[src/rtl/vc_arb_pkg.sv]
// Shared constants and helpers for the virtual-channel output multiplexer.
// Optional round-robin arbitration is selected with the VC_ARB_RR_EN macro.
package vc_arb_pkg;

  localparam int unsigned MAX_VC = 8;

  localparam logic [63:0] DATA_RST = '0;
  localparam logic [63:0] CNT_RST  = '0;

  // Index width for n channels; never narrower than one bit.
  function automatic int unsigned clog2(input int unsigned n);
    int unsigned r;
    r = 0;
    while ((64'd1 << r) < 64'(n)) r++;
    return (r == 0) ? 1 : r;
  endfunction

endpackage

[src/rtl/vc_arb_mux_if.sv]
// VC-head / destination bundle for vc_arb_mux.
// The master side is the multiplexer; the slave side is the FIFO and destination environment.
interface vc_arb_mux_if
  import vc_arb_pkg::*;
#(
  parameter int unsigned DATA_W = 6,
  parameter int unsigned NUM_VC = 2,
  parameter int unsigned CNT_W  = 8
);
  localparam int unsigned VC_W = clog2(NUM_VC);

  logic [NUM_VC*DATA_W-1:0] data_in;
  logic [NUM_VC-1:0]        valid_in;
  logic [NUM_VC-1:0]        pop;
  logic                     dst_ready;
  logic                     valid_out;
  logic [DATA_W-1:0]        data_out;
  logic [VC_W-1:0]          vc_out;
  logic [NUM_VC*CNT_W-1:0]  xfer_cnt;
  logic                     idle;

  modport master (
    input  data_in, valid_in, dst_ready,
    output pop, valid_out, data_out, vc_out, xfer_cnt, idle
  );

  modport slave (
    output data_in, valid_in, dst_ready,
    input  pop, valid_out, data_out, vc_out, xfer_cnt, idle
  );

endinterface

[src/rtl/vc_arb_sel.sv]
// Combinational VC selector: one-hot grant, its index, and any-valid flag.
// With VC_ARB_RR_EN the search starts at ptr; otherwise the lowest valid index wins.
module vc_arb_sel
  import vc_arb_pkg::*;
#(
  parameter int unsigned NUM_VC = 2,
  parameter int unsigned VC_W   = 1
) (
  input  logic [NUM_VC-1:0] valid_in,
  input  logic [VC_W-1:0]   ptr,
  input  logic              enable,
  output logic [NUM_VC-1:0] grant,
  output logic [VC_W-1:0]   idx,
  output logic              any_valid
);

  logic found;

  assign any_valid = |valid_in;

`ifdef VC_ARB_RR_EN
  // Rotating search: first valid VC at or after ptr, wrapping modulo NUM_VC.
  always_comb begin
    found = 1'b0;
    idx   = '0;
    for (int unsigned off = 0; off < NUM_VC; off++) begin
      if (!found && valid_in[(32'(ptr) + off) % NUM_VC]) begin
        found = 1'b1;
        idx   = VC_W'((32'(ptr) + off) % NUM_VC);
      end
    end
  end
`else
  logic unused_ptr;
  assign unused_ptr = ^ptr;

  // Fixed priority: VC0 highest.
  always_comb begin
    found = 1'b0;
    idx   = '0;
    for (int unsigned i = 0; i < NUM_VC; i++) begin
      if (!found && valid_in[i]) begin
        found = 1'b1;
        idx   = VC_W'(i);
      end
    end
  end
`endif

  always_comb begin
    grant = '0;
    for (int unsigned i = 0; i < NUM_VC; i++) begin
      grant[i] = enable && found && (idx == VC_W'(i));
    end
  end

endmodule

[src/rtl/vc_arb_mux.sv]
// N-channel VC output multiplexer: pops one FIFO head per load and registers it toward the destination.
// Define VC_ARB_RR_EN for round-robin arbitration; default is strict priority (VC0 highest).
module vc_arb_mux
  import vc_arb_pkg::*;
#(
  parameter int unsigned DATA_W = 6,
  parameter int unsigned NUM_VC = 2,
  parameter int unsigned CNT_W  = 8
) (
  input  logic          clk,
  input  logic          reset,
  vc_arb_mux_if.master  bus
);

  localparam int unsigned VC_W = clog2(NUM_VC);

  if (NUM_VC < 2 || NUM_VC > MAX_VC) begin : g_bad_num_vc
    $error("vc_arb_mux: NUM_VC out of range 2..8");
  end

  logic                 load_en;
  logic                 sel_en;
  logic                 any_valid;
  logic                 granted;
  logic [NUM_VC-1:0]    grant;
  logic [VC_W-1:0]      grant_idx;
  logic [VC_W-1:0]      ptr;
  logic [DATA_W-1:0]    data_sel;

  logic                 valid_q;
  logic [DATA_W-1:0]    data_q;
  logic [VC_W-1:0]      vc_q;
  logic [CNT_W-1:0]     cnt [NUM_VC];

  // Output register is free when empty or being drained; dst_ready is moot while empty.
  assign load_en = !valid_q || bus.dst_ready;
  assign sel_en  = load_en && !reset;
  assign granted = |grant;

  vc_arb_sel #(
    .NUM_VC (NUM_VC),
    .VC_W   (VC_W)
  ) u_sel (
    .valid_in  (bus.valid_in),
    .ptr       (ptr),
    .enable    (sel_en),
    .grant     (grant),
    .idx       (grant_idx),
    .any_valid (any_valid)
  );

  always_comb begin
    data_sel = '0;
    for (int unsigned i = 0; i < NUM_VC; i++) begin
      if (grant[i]) data_sel = bus.data_in[i*DATA_W +: DATA_W];
    end
  end

`ifdef VC_ARB_RR_EN
  // Pointer moves past the winner only on an actual grant.
  always_ff @(posedge clk) begin
    if (reset) begin
      ptr <= '0;
    end else if (granted) begin
      ptr <= (grant_idx == VC_W'(NUM_VC - 1)) ? '0 : grant_idx + VC_W'(1);
    end
  end
`else
  assign ptr = '0;
`endif

  always_ff @(posedge clk) begin
    if (reset) begin
      valid_q <= 1'b0;
      data_q  <= DATA_W'(DATA_RST);
      vc_q    <= '0;
    end else if (load_en) begin
      if (granted) begin
        valid_q <= 1'b1;
        data_q  <= data_sel;
        vc_q    <= grant_idx;
      end else begin
        valid_q <= 1'b0;
        data_q  <= DATA_W'(DATA_RST);
        vc_q    <= '0;
      end
    end
  end

  // Per-VC pop counters, free-running modulo 2^CNT_W.
  always_ff @(posedge clk) begin
    if (reset) begin
      for (int unsigned i = 0; i < NUM_VC; i++) cnt[i] <= CNT_W'(CNT_RST);
    end else begin
      for (int unsigned i = 0; i < NUM_VC; i++) begin
        if (grant[i]) cnt[i] <= cnt[i] + CNT_W'(1);
      end
    end
  end

  for (genvar i = 0; i < NUM_VC; i++) begin : g_cnt_out
    assign bus.xfer_cnt[i*CNT_W +: CNT_W] = cnt[i];
  end

  assign bus.pop       = grant;
  assign bus.valid_out = valid_q;
  assign bus.data_out  = data_q;
  assign bus.vc_out    = vc_q;
  assign bus.idle      = !any_valid && !valid_q;

endmodule

[src/flat_wrapper.sv]
// flat-port wrapper written by rule: the top's interface ports become plain ports
module vc_arb_mux_flat import vc_arb_pkg::*;
#(
  parameter int unsigned DATA_W = 6,
  parameter int unsigned NUM_VC = 2,
  parameter int unsigned CNT_W  = 8
)
  (clk, reset, bus_data_in, bus_valid_in, bus_dst_ready, bus_pop, bus_valid_out, bus_data_out, bus_vc_out, bus_xfer_cnt, bus_idle);
  vc_arb_mux_if #(.DATA_W(DATA_W), .NUM_VC(NUM_VC), .CNT_W(CNT_W)) bus_i ();
  input  logic clk;
  input  logic reset;
  input wire logic [$bits(bus_i.data_in)-1:0] bus_data_in;
  input wire logic [$bits(bus_i.valid_in)-1:0] bus_valid_in;
  input wire logic [$bits(bus_i.dst_ready)-1:0] bus_dst_ready;
  output wire logic [$bits(bus_i.pop)-1:0] bus_pop;
  output wire logic [$bits(bus_i.valid_out)-1:0] bus_valid_out;
  output wire logic [$bits(bus_i.data_out)-1:0] bus_data_out;
  output wire logic [$bits(bus_i.vc_out)-1:0] bus_vc_out;
  output wire logic [$bits(bus_i.xfer_cnt)-1:0] bus_xfer_cnt;
  output wire logic [$bits(bus_i.idle)-1:0] bus_idle;
  assign bus_i.data_in = bus_data_in;
  assign bus_i.valid_in = bus_valid_in;
  assign bus_i.dst_ready = bus_dst_ready;
  assign bus_pop = bus_i.pop;
  assign bus_valid_out = bus_i.valid_out;
  assign bus_data_out = bus_i.data_out;
  assign bus_vc_out = bus_i.vc_out;
  assign bus_xfer_cnt = bus_i.xfer_cnt;
  assign bus_idle = bus_i.idle;
  vc_arb_mux #(.DATA_W(DATA_W), .NUM_VC(NUM_VC), .CNT_W(CNT_W)) u_core (.clk(clk), .reset(reset), .bus(bus_i));
endmodule
[config.mk]
export PLATFORM = asap7
export DESIGN_NAME = vc_arb_mux_flat
export DESIGN_NICKNAME = d
export VERILOG_FILES = /design/src/rtl/vc_arb_pkg.sv /design/src/rtl/vc_arb_mux_if.sv /design/src/rtl/vc_arb_sel.sv /design/src/rtl/vc_arb_mux.sv /design/src/flat_wrapper.sv
export SDC_FILE = /design/constraint.sdc
export NUM_CORES = 1
export LEC_CHECK = 0
export BUFFER_PORTS_ARGS = -buffer_cell BUFx2_ASAP7_75t_R
export CAP_MARGIN = 20
export CORE_AREA = 2.5 2.5 10.4 10.6
export CORNER = WC
export CTS_BUF_LIST = BUFx8_ASAP7_75t_R
export CTS_CLUSTER_SIZE = 12
export DETAILED_ROUTE_END_ITERATION = 8
export DIE_AREA = 0 0 12.9 13.1
export SYNTH_ARGS = -nofsm -noshare
export SYNTH_HDL_FRONTEND = slang
export SYNTH_SLANG_ARGS = --single-unit
[constraint.sdc]
# times in ps, capacitances in fF
create_clock -name clk -period 290 [get_ports clk]
set_input_delay 14.5 -clock clk [delete_from_list [all_inputs] [get_ports clk]]
set_output_delay 14.5 -clock clk [all_outputs]
set_load 5 [all_outputs]
### Word-level counts from Yosys, hierarchy flattened

Memories as Yosys holds them, arrays and structs flattened.
Index checks and enable logic that the tools add are counted.

| operators by class | value |
|---|---|
| add/sub/neg operators | 2 |
| muxes and demuxes | 18 |
| bitwise operators | 3 |
| reduce and logical (&&, ||, !) cells | 13 |

Operators by type and width:

| operator | count |
|---|---|
| $mux W6 | 3 |
| $add A8 B1 Y8 const B | 2 |
| $mux W8 | 2 |
| $mux W1 | 13 |
| $logic_and A1 B1 Y1 | 6 |
| $logic_not A1 Y1 | 4 |
| $reduce_or A2 Y1 | 2 |
| $or A1 B1 Y1 | 2 |
| $logic_or A1 B1 Y1 | 1 |
| $not A1 Y1 | 1 |

| word-level totals | value |
|---|---|
| flip-flop bits (word level) | 8 |
| memory bits (writable) | 16 |
| bits of input ports | 17 |
| output and inout port bits | 27 |
| logic and storage cells | 40 |
| memories | 1 |

Memories:

| memory | words | width | rd ports | clocked after memory_dff | wr ports | RTL line | text |
|---|---|---|---|---|---|---|---|
| u_core.cnt | 2 | 8 | 2 | 0 | 2 | vc_arb_mux.sv:33 | `logic [CNT_W-1:0] cnt [NUM_VC];` |

### Longest topological paths before layout

Gate-level depths: netlist of the first run.

| depth | value |
|---|---|
| depth in word-level cells | 10 |
| mapped depth | 7 |
| mapped depth without buffers | 4 |

### Modules after synthesis

A second synthesis of the first run with hierarchy kept.

| second synthesis, totals | value |
|---|---|
| cells, all modules | 136 |
| area total of the unflattened synthesis | 17.175 um^2 |

Modules (own cells, without submodules):

| module | times used | cells each | area an instance (um^2) | sequential area each (um^2) |
|---|---|---|---|---|
| vc_arb_mux | 1 | 131 | 16.723 | 6.998 |
| vc_arb_sel | 1 | 5 | 0.452 | 0.000 |

### Worst setup path before layout of the first run

OpenSTA, ideal clock, no wires.

| path | value |
|---|---|
| path kind | register to register |
| start | register u_core.valid_q, in the netlist u_core.bus.valid_out |
| end | register u_core.data_q[4], in the netlist u_core.bus.data_out[4] |
| setup time | 29.5 ps |
| data arrival time | 319.2 ps |
| required time | 260.5 ps |
| path slack | -58.8 ps |
| cell stages (with the launch flop) | 5 |
| path buffers | 0 |
| period minus slack after synthesis | 348.8 ps |
| path through | DFFHQNx1 NOR2x2 OR3x2 NOR2x2 AO221x2 |

| on the way | value |
|---|---|
| elaborated cells between the ends (all ways) | 10 |
| those cells by class | 3 x mux; 7 x reduce/logical |

RTL lines:

| item | RTL line | text |
|---|---|---|
| from (decl) | vc_arb_mux.sv:30 | `logic valid_q;` |
| from (signal assigned) | vc_arb_mux.sv:74 | `valid_q <= 1'b0;` |
| from (signal assigned) | vc_arb_mux.sv:79 | `valid_q <= 1'b1;` |
| from (signal assigned) | vc_arb_mux.sv:83 | `valid_q <= 1'b0;` |
| $logic_not A1 Y1 (*) | vc_arb_mux.sv:36 | `assign load_en = !valid_q \|\| bus.dst_ready;` |
| $logic_or A1 B1 Y1 (*) | vc_arb_mux.sv:36 |  |
| $logic_and A1 B1 Y1 (*) | vc_arb_mux.sv:37 | `assign sel_en = load_en && !reset;` |
| $logic_and A1 B1 Y1 (*) (2 in series) | vc_arb_sel.sv:53 | `grant[i] = enable && found && (idx == VC_W'(i));` |
| via bus_pop[1] | flat_wrapper.sv:15 | `output wire logic [$bits(bus_i.pop)-1:0] bus_pop;` |
| $mux W6 / $reduce_or A2 Y1 (equally long branches) | vc_arb_mux.sv:55, vc_arb_mux.sv:38 |  |
| $mux W6 (*) | vc_arb_mux.sv:78 | `if (granted) begin` |
| to (signal assigned) | vc_arb_mux.sv:75 | `data_q <= DATA_W'(DATA_RST);` |
| to (signal assigned) | vc_arb_mux.sv:80 | `data_q <= data_sel;` |
| to (signal assigned) | vc_arb_mux.sv:84 | `data_q <= DATA_W'(DATA_RST);` |
| to (decl) | vc_arb_mux.sv:31 | `logic [DATA_W-1:0] data_q;` |

Mark *: on every way through the listed nets, which the timed path passes. The rest lies on a longest branch.
A chain may end at the register's enable or synchronous reset.

### Worst setup path after layout of the first run

| path | value |
|---|---|
| start | register u_core.valid_q, in the netlist u_core.bus.valid_out |
| end | output port bus_pop[0] |

| on the way | value |
|---|---|
| longest elaborated chain between the ends | 5 |

RTL lines:

| item | RTL line |
|---|---|
| $logic_not A1 Y1 | vc_arb_mux.sv:36 |
| $logic_or A1 B1 Y1 | vc_arb_mux.sv:36 |
| $logic_and A1 B1 Y1 | vc_arb_mux.sv:37 |
| $logic_and A1 B1 Y1 (2 in series) | vc_arb_sel.sv:53 |
| to (decl) | flat_wrapper.sv:15 |

No other way between the ends.

==> results of run 1 <==
==> worst max-delay path, stage by stage, from the launching register on <==
cell,delay (ps)
DFFHQNx1,105
BUFx3,45
OA21x2,40
AND2x4,32
BUFx6f,29
==> logic make-up (layout without fill, tap and decap cells) <==
family | after synthesis | count (layout) | synth area share
flip-flops | 24 | 24 | 0.387
XOR/XNOR | 7 | 7 | 0.0645
AND/OR/NAND/NOR | 44 | 44 | 0.237
buffers and inverters | 39 | 108 | 0.121
AO/OA/AOI/OAI | 28 | 28 | 0.190
==> timing repair <==
action / CTS / global route
setup endpoints to repair: 27 / 29
setup buffers: 7 / 1
hold buffers: 6 / 0
cloned: 0 / 0
gates resized for setup: 20 / 5
pin swaps: 7 / 6
endpoints found under the hold margin: 4 / 0
==> cells in the final DEF, fill, tap and decap left out, drive strengths merged <==
| cell type | netlist | layout |
|---|---|---|
| BUF | 11 | 79 |
| INV | 28 | 29 |
| DFFHQN | 24 | 24 |
| AND2 | 11 | 11 |
| OR4 | 7 | 7 |
| OA211 | 7 | 7 |
| OR3 | 7 | 7 |
| NOR2 | 7 | 7 |
| XNOR2 | 7 | 7 |
| AO21 | 6 | 6 |
| AO221 | 6 | 6 |
| OAI21 | 5 | 5 |
| AND3 | 5 | 5 |
| OR5 | 4 | 4 |
| OR2 | 3 | 3 |
| OA21 | 1 | 1 |
| AO31 | 1 | 1 |
| OAI22 | 1 | 1 |
| AOI21 | 1 | 1 |
==> registers in the layout, indices dropped and copies added, names as in the netlist <==
register              count
u_core.bus.data_out       6
u_core.bus.valid_out      1
u_core.cnt               16
u_core.bus.vc_out         1
==> metrics by stage <==
stage | hold WS, ps | std cells | util | instance area, um2
final | 4.72 | 269 | 0.418 | 25.6
after floorplan | 28.9 | 142 | - | 18.1
after global routing | 8.21 | 269 | 0.418 | 25.6
after CTS | 2.84 | 268 | 0.415 | 25.4
after detailed placement | 60.1 | 251 | 0.381 | 23.4
after global placement | 60.4 | 251 | 0.381 | 23.4
==> worst paths after layout <==
path	startpoint	to	slack, ps
setup / recovery	u_core.bus.valid_out$_SDFFE_PP0P_	bus_pop[0]	-42
hold / removal	bus_valid_in[0]	u_core.bus.valid_out$_SDFFE_PP0P_	5
setup reg to reg	u_core.bus.valid_out$_SDFFE_PP0P_	u_core.cnt[0][2]$_SDFFCE_PN0P_	-39
hold reg to reg	u_core.bus.vc_out$_SDFFE_PP0P_	u_core.bus.vc_out$_SDFFE_PP0P_	79
==> metal layers <==
| layer | up-vias | track usage |
|---|---|---|
| M4 | 24 | 0.0234 |
| M6 | 0 | 0 |
| M2 | 728 | 0.0652 |
| M3 | 81 | 0.0555 |
| M7 | - | 0 |
| M1 | 609 | - |
| M5 | 0 | 0.0142 |
==> power groups by stage <==
stage	clock, mW	combinational, mW	sequential (mW)
finish	0.0539	0.0335	0.0819
global placement	0	0.0292	0.0846
floorplan	0	0.0194	0.0852
global route	0.0574	0.0353	0.0820
detailed placement	0	0.0292	0.0847
CTS	0.0548	0.0337	0.0819
==> final cells by class <==
cell class	instances	area share
tap	58	0.0660
multi-input combinational	79	0.350
clock buffer	3	0.0205
clock inverter	1	0.00285
timing repair buffer	76	0.238
sequential	24	0.273
inverter	28	0.0495
==> reports/results.ini, run 1 <==
[floorplanning]
start_util = 0.295
fp-row-count = 29
core-area_um2 = 61.3
io_pins = 44
die_h_um = 13.1
chipWidth_um = 12.9
dieArea_um2 = 169

[timing]
post-route-min-period_ps = 332
fin_setup_tns_ps = -630
setup_viol = 25
rsz0062_at_grt = true
slew_viol_final = 0
finalHoldViolations = 0
finalWorstSetupSlack_ps = -41.7
timing.slew.headroom = 0.734
tightest_slew_ps = 85.1
fmax_mhz = 3010
skew_ps = 2.72
period_share = 1.14

[drt]
wl_m2_um = 164
m3_length_um = 187
antenna_left = 0
drt_first_pass_iters = 4
highest_layer = M5
via_count = 1442
totalWireLength_um = 444
post_drt_wl_per_cell_um = 1.65
wl_m4_um = 60
initialDrtViolationCount = 60
drcViolationCount = 0
vias_per_cell = 5.36

[pwr]
p_leak_nw = 359
power_uw = 169
p_sw_uw = 44.0
vdd_drop_max_mv = 2.52
pwr-share-comb = 0.198
p_sw_frac = 0.260
p_per_area_mw_per_mm2 = 6610
p_seq_frac = 0.484
p_int_uw = 125
p_clk_frac = 0.319

[synth]
netlist_top_cells_area = DFFHQNx1 39%, INVx1 6.5%, AND2x2 4.8%
netlist_top_cells_count = 27 x INVx1, 24 x DFFHQNx1, 10 x AND2x2
syn_inst = 142
yosysMostFrequentCell = INVx1
synthesis.area_um2 = 18.1
ys_seq_area_frac = 0.387
ys_warn_count = 1
async_flop_share = 0
yosysUniqueCellTypes = 30
synth.avg_cell_area_um2 = 0.127
ys_ff_latch = 24
yosys.area.top_type = DFFHQNx1
syn_nets = 159
synth_top_flop_cell = DFFHQNx1
synth_top_area_share = 0.387

[clock_tree]
clock_latency_ps = 65
clockBufferDepth = 2
cts_buffers = 3
clkTransAtPathRegs_ps = 26
clock_sinks = 24
cts_tree = built
cts_max_level = 1
clockRootBuffer = BUFx8

[run_status]
violations = setup timing
outcome = finished, violations left

[cells_and_area]
multi_input_area_um2 = 8.97
area_growth_pct = 41.7
regArea_um2 = 7.00
drive_gt1_frac = 0.550
n_antenna_cell = 0
fillers = 332
final_nets = 229

[global_routing]
grt-ovfl-total = 0
grt_pass1_vias = 1402
grt_first_pass_wirelength_um = 681
grt_max_degree = 19
grt_usage = 0.0320

[worst_setup_path]
critical_path_class = flip-flop to output port
end_kind = output port
critPathLaunchType = flip-flop
cp.required_ps = 276
cp_max_fo = 4
cp_data_arrival_time_ps = 317
reg2reg_depth = 5

[hold_path]
min_path_cells = 3
min_path_type = primary input to flip-flop

[placed_design]
dp_hpwl_um = 356
routabilityCongestion = 0.521
io_buffers = 43
post-place-ws_ps = -34.0

[job]
drv.max_cap_violation_count = 0

(Power assumes the default switching activity.)
==> inputs of run 2 (changes only) <==
--- a/config.mk
+++ b/config.mk
@@ -5,14 +5,15 @@
 export SDC_FILE = /design/constraint.sdc
 export NUM_CORES = 1
 export LEC_CHECK = 0
+export ABC_AREA = 1
 export BUFFER_PORTS_ARGS = -buffer_cell BUFx2_ASAP7_75t_R
 export CAP_MARGIN = 20
-export CORE_AREA = 2.5 2.5 10.4 10.6
+export CORE_AREA = 2.5 2.5 9.9 11.5
 export CORNER = WC
 export CTS_BUF_LIST = BUFx8_ASAP7_75t_R
 export CTS_CLUSTER_SIZE = 12
 export DETAILED_ROUTE_END_ITERATION = 8
-export DIE_AREA = 0 0 12.9 13.1
+export DIE_AREA = 0 0 12.4 14
 export SYNTH_ARGS = -nofsm -noshare
 export SYNTH_HDL_FRONTEND = slang
 export SYNTH_SLANG_ARGS = --single-unit
==> run 2 against run 1 <==
Power up 30%. Fmax down 1.1%. Critical endpoint unchanged. Highest routed layer unchanged. Combinational power up 110%. Register-to-register slack about the same. Setup slack worse by 3.6 ps. The flow still finishes with violations (setup timing). Final area up 4.4%.
==> reports/results.ini, run 2 <==
[pwr]
p_per_area_mw_per_mm2 = 8230  ; +25%
pwr-share-comb = 0.321  ; +0.123
p_clk_frac = 0.245  ; -0.074
p_sw_uw = 70.6  ; +61%
p_int_uw = 149  ; +20%
p_leak_nw = 345  ; -4.1%
p_seq_frac = 0.434  ; -0.050
vdd_drop_max_mv = 2.31  ; -8.4%
p_sw_frac = 0.320  ; +0.0607

[cells_and_area]
n_antenna_cell = 0  ; unchanged
final_cells = 293  ; +8.9%
final_util = 0.422  ; +0.00381
final_cell_mix = 61 x BUFx2, 29 x INVx1, 24 x DFFHQNx1, 16 x NOR2x1
largest-register = u_core.cnt
drive_gt1_frac = 0.450  ; -0.100
largest_reg_flops = 16  ; unchanged
final_nets = 247  ; +7.9%
area_growth_pct = 42.5
final_common_cell = BUFx2

[synth]
netlist_top_cells_area = DFFHQNx1 37%, NOR2x1 7.5%, INVx1 7.0%
ys_ff_latch = 24  ; unchanged
syn_inst = 155  ; +9.2%
synth.avg_cell_area_um2 = 0.121  ; -4.8%
yosysMostFrequentCell = INVx1
syn_nets = 172  ; +8.2%
synth_top_flop_cell = DFFHQNx1
ys_seq_area_frac = 0.373  ; -0.0144
async_flop_share = 0  ; unchanged
synth_top_area_share = 0.373  ; -0.0144
yosys.area_share.adder = 0  ; unchanged
synth_comb_area_leader = simple AND/OR/NAND/NOR gates
synthesis.area_um2 = 18.8  ; +3.9%
ys_warn_count = 1  ; unchanged
yosysUniqueCellTypes = 23  ; -23%
synthSimpleGateAreaFrac = 0.370  ; +0.132
yosys.area.top_type = DFFHQNx1
synth_compound_area_frac = 0.153  ; -0.0374
synth_xor_area_frac = 0  ; -0.0645
netlist_top_cells_count = 30 x INVx1, 24 x DFFHQNx1, 16 x NOR2x1

[global_routing]
grt-ovfl-total = 0  ; unchanged
grt_pass1_vias = 1402  ; unchanged
grt_first_pass_wirelength_um = 660  ; -3.1%
grt_usage = 0.0301  ; -0.00185
grt_max_degree = 15  ; -4

[placed_design]
dp_hpwl_um = 369  ; +3.8%
post-place-ws_ps = -19.2  ; +14.8 ps
io_buffers = 43  ; unchanged
routabilityCongestion = 0.522  ; +0.13%
place_inst = 283  ; +13%

[worst_setup_path]
end_kind = output port
critPathSlowestCell = DFFHQNx1
cp_common_cell = BUFx6f
path_buf_inv = 3  ; +1
critical_path_class = flip-flop to output port
critical-path-top-delay-family = flip-flops
cp.required_ps = 276  ; about the same
cp_max_fo = 3  ; -1
cp_data_arrival_time_ps = 321  ; +4 ps
cpPeakStageDelay_ps = 95  ; -10 ps
critPathLaunchType = flip-flop
path_cells = NOR2x2 > BUFx6f > NOR2x2 > BUFx6f > AND2x4 > BUFx6f
reg2reg_slack_ps = -40  ; about the same

[timing]
setup_viol = 22  ; -12%
post-route-min-period_ps = 335  ; +3.56 ps
rsz0062_at_grt = true
finalHoldViolations = 0  ; unchanged
skew_ps = 3.62  ; +0.906 ps
finalWorstSetupSlack_ps = -45.3  ; -3.56 ps
slew_viol_final = 0  ; unchanged
period_share = 1.16  ; +0.0123
tightest_slew_ps = 110  ; +24.9 ps
fmax_mhz = 2980  ; -1.1%
timing.slew.headroom = 0.656  ; -0.0779

[drt]
highest_layer = M5
vias_per_cell = 4.90  ; -8.6%
antenna_left = 0  ; unchanged
drcViolationCount = 0  ; unchanged
wl_m4_um = 54  ; -10%
drt_first_pass_iters = 2  ; -2
m3_length_um = 184  ; -1.6%
post_drt_wl_per_cell_um = 1.47  ; -11%
totalWireLength_um = 431  ; -2.9%
initialDrtViolationCount = 26  ; -57%
via_count = 1436  ; -0.42%
wl_m2_um = 173  ; +5.5%

[floorplanning]
core-area_um2 = 63.5  ; +3.5%
dieArea_um2 = 174  ; +2.7%
die_h_um = 14  ; +6.9%
io_pins = 44  ; unchanged
fp-row-count = 32  ; +10%
start_util = 0.296  ; +0.00107
chipWidth_um = 12.4  ; -3.9%

[clock_tree]
clock_sinks = 24  ; unchanged
cts_max_level = 1  ; unchanged
clockBufferDepth = 2  ; unchanged
cts_buffers = 3  ; unchanged
clkTransAtPathRegs_ps = 27  ; about the same
holdBufCountCts = 0  ; -6
clock_latency_ps = 66  ; about the same
clockRootBuffer = BUFx8
cts_tree = built

[hold_path]
min_path_type = primary input to flip-flop

[run_status]
outcome = finished, violations left
violations = setup timing

[job]
drv.max_cap_violation_count = 0  ; unchanged

run 2: cell types whose count changed after synthesis, moves of 5 or more:
| cell | change |
|---|---|
| NAND2x1 | +14 |
| NOR2x1 | +11 |
| AND3x1 | +9 |
| AND2x2 | -7 |
| OA211x2 | -7 |
| OR4x1 | -7 |
| BUFx2 | -6 |
| NOR2x2 | +5 |
run 2: logic make-up (layout without fill, tap and decap cells):
kind of cell	after synthesis	count (layout)
flip-flops	24	24
AO/OA/AOI/OAI	26	26
buffers and inverters	37	111
AND/OR/NAND/NOR	68	68
run 2: metal layers:
layer	vias up	global-route usage
M1	631	-
M2	722	0.0580
M3	64	0.0567
M4	19	0.0214
M5	0	0.0123
M6	0	0
M7	-	0
run 2: path summary, 6_finish.rpt:
kind	start	cells past startpoint	end
worst max-delay path	u_core.bus.valid_out$_SDFFE_PP0P_	6	bus_pop[0]
worst min-delay path	reset	3	u_core.cnt[0][1]$_SDFFCE_PN0P_
worst max register to register	u_core.bus.valid_out$_SDFFE_PP0P_	6	u_core.cnt[0][12]$_SDFFCE_PN0P_
worst min register to register	u_core.cnt[0][6]$_SDFFCE_PN0P_	1	u_core.cnt[0][6]$_SDFFCE_PN0P_
run 2: layout make-up:
cell class                 count  area [um2]
clock inverter                 1      0.0729
tap                           64        1.87
fill                         348        36.7
timing repair buffer          73        5.79
clock buffer                   3       0.525
inverter                      34        1.63
sequential                    24        7.00
multi-input combinational     94        9.87
run 2: what timing repair did:
| action | CTS | global route |
|---|---|---|
| pin swaps | 6 | 5 |
| cloned | 0 | 0 |
| resized for setup | 13 | 5 |
| setup buffers | 5 | 2 |
| setup endpoints to repair | 18 | 24 |
run 2: power groups by stage:
stage	combinational, mW	sequential [mW]	clock (mW)
after detailed placement	0.0693	0.0986	0
final	0.0707	0.0957	0.0540
after floorplan	0.0439	0.0997	0
after global placement	0.0692	0.0984	0
after global routing	0.0746	0.0962	0.0576
after CTS	0.0717	0.0958	0.0551
run 2: stage by stage:
step	total power [mW]	hold WS (ps)	area (um2)	setup TNS [ps]
finish	0.220	3.82	26.8	-618
global placement	0.168	75.5	25.4	-81.2
floorplan	0.144	40.1	18.9	-336
detailed placement	0.168	77.7	25.4	-147
global route	0.228	6.73	26.8	-895
CTS	0.223	4.46	26.7	-715
run 2: worst min-delay path: stages:
cell and delay (ps):
BUFx2 28, INVx4 19, AND3x2 29
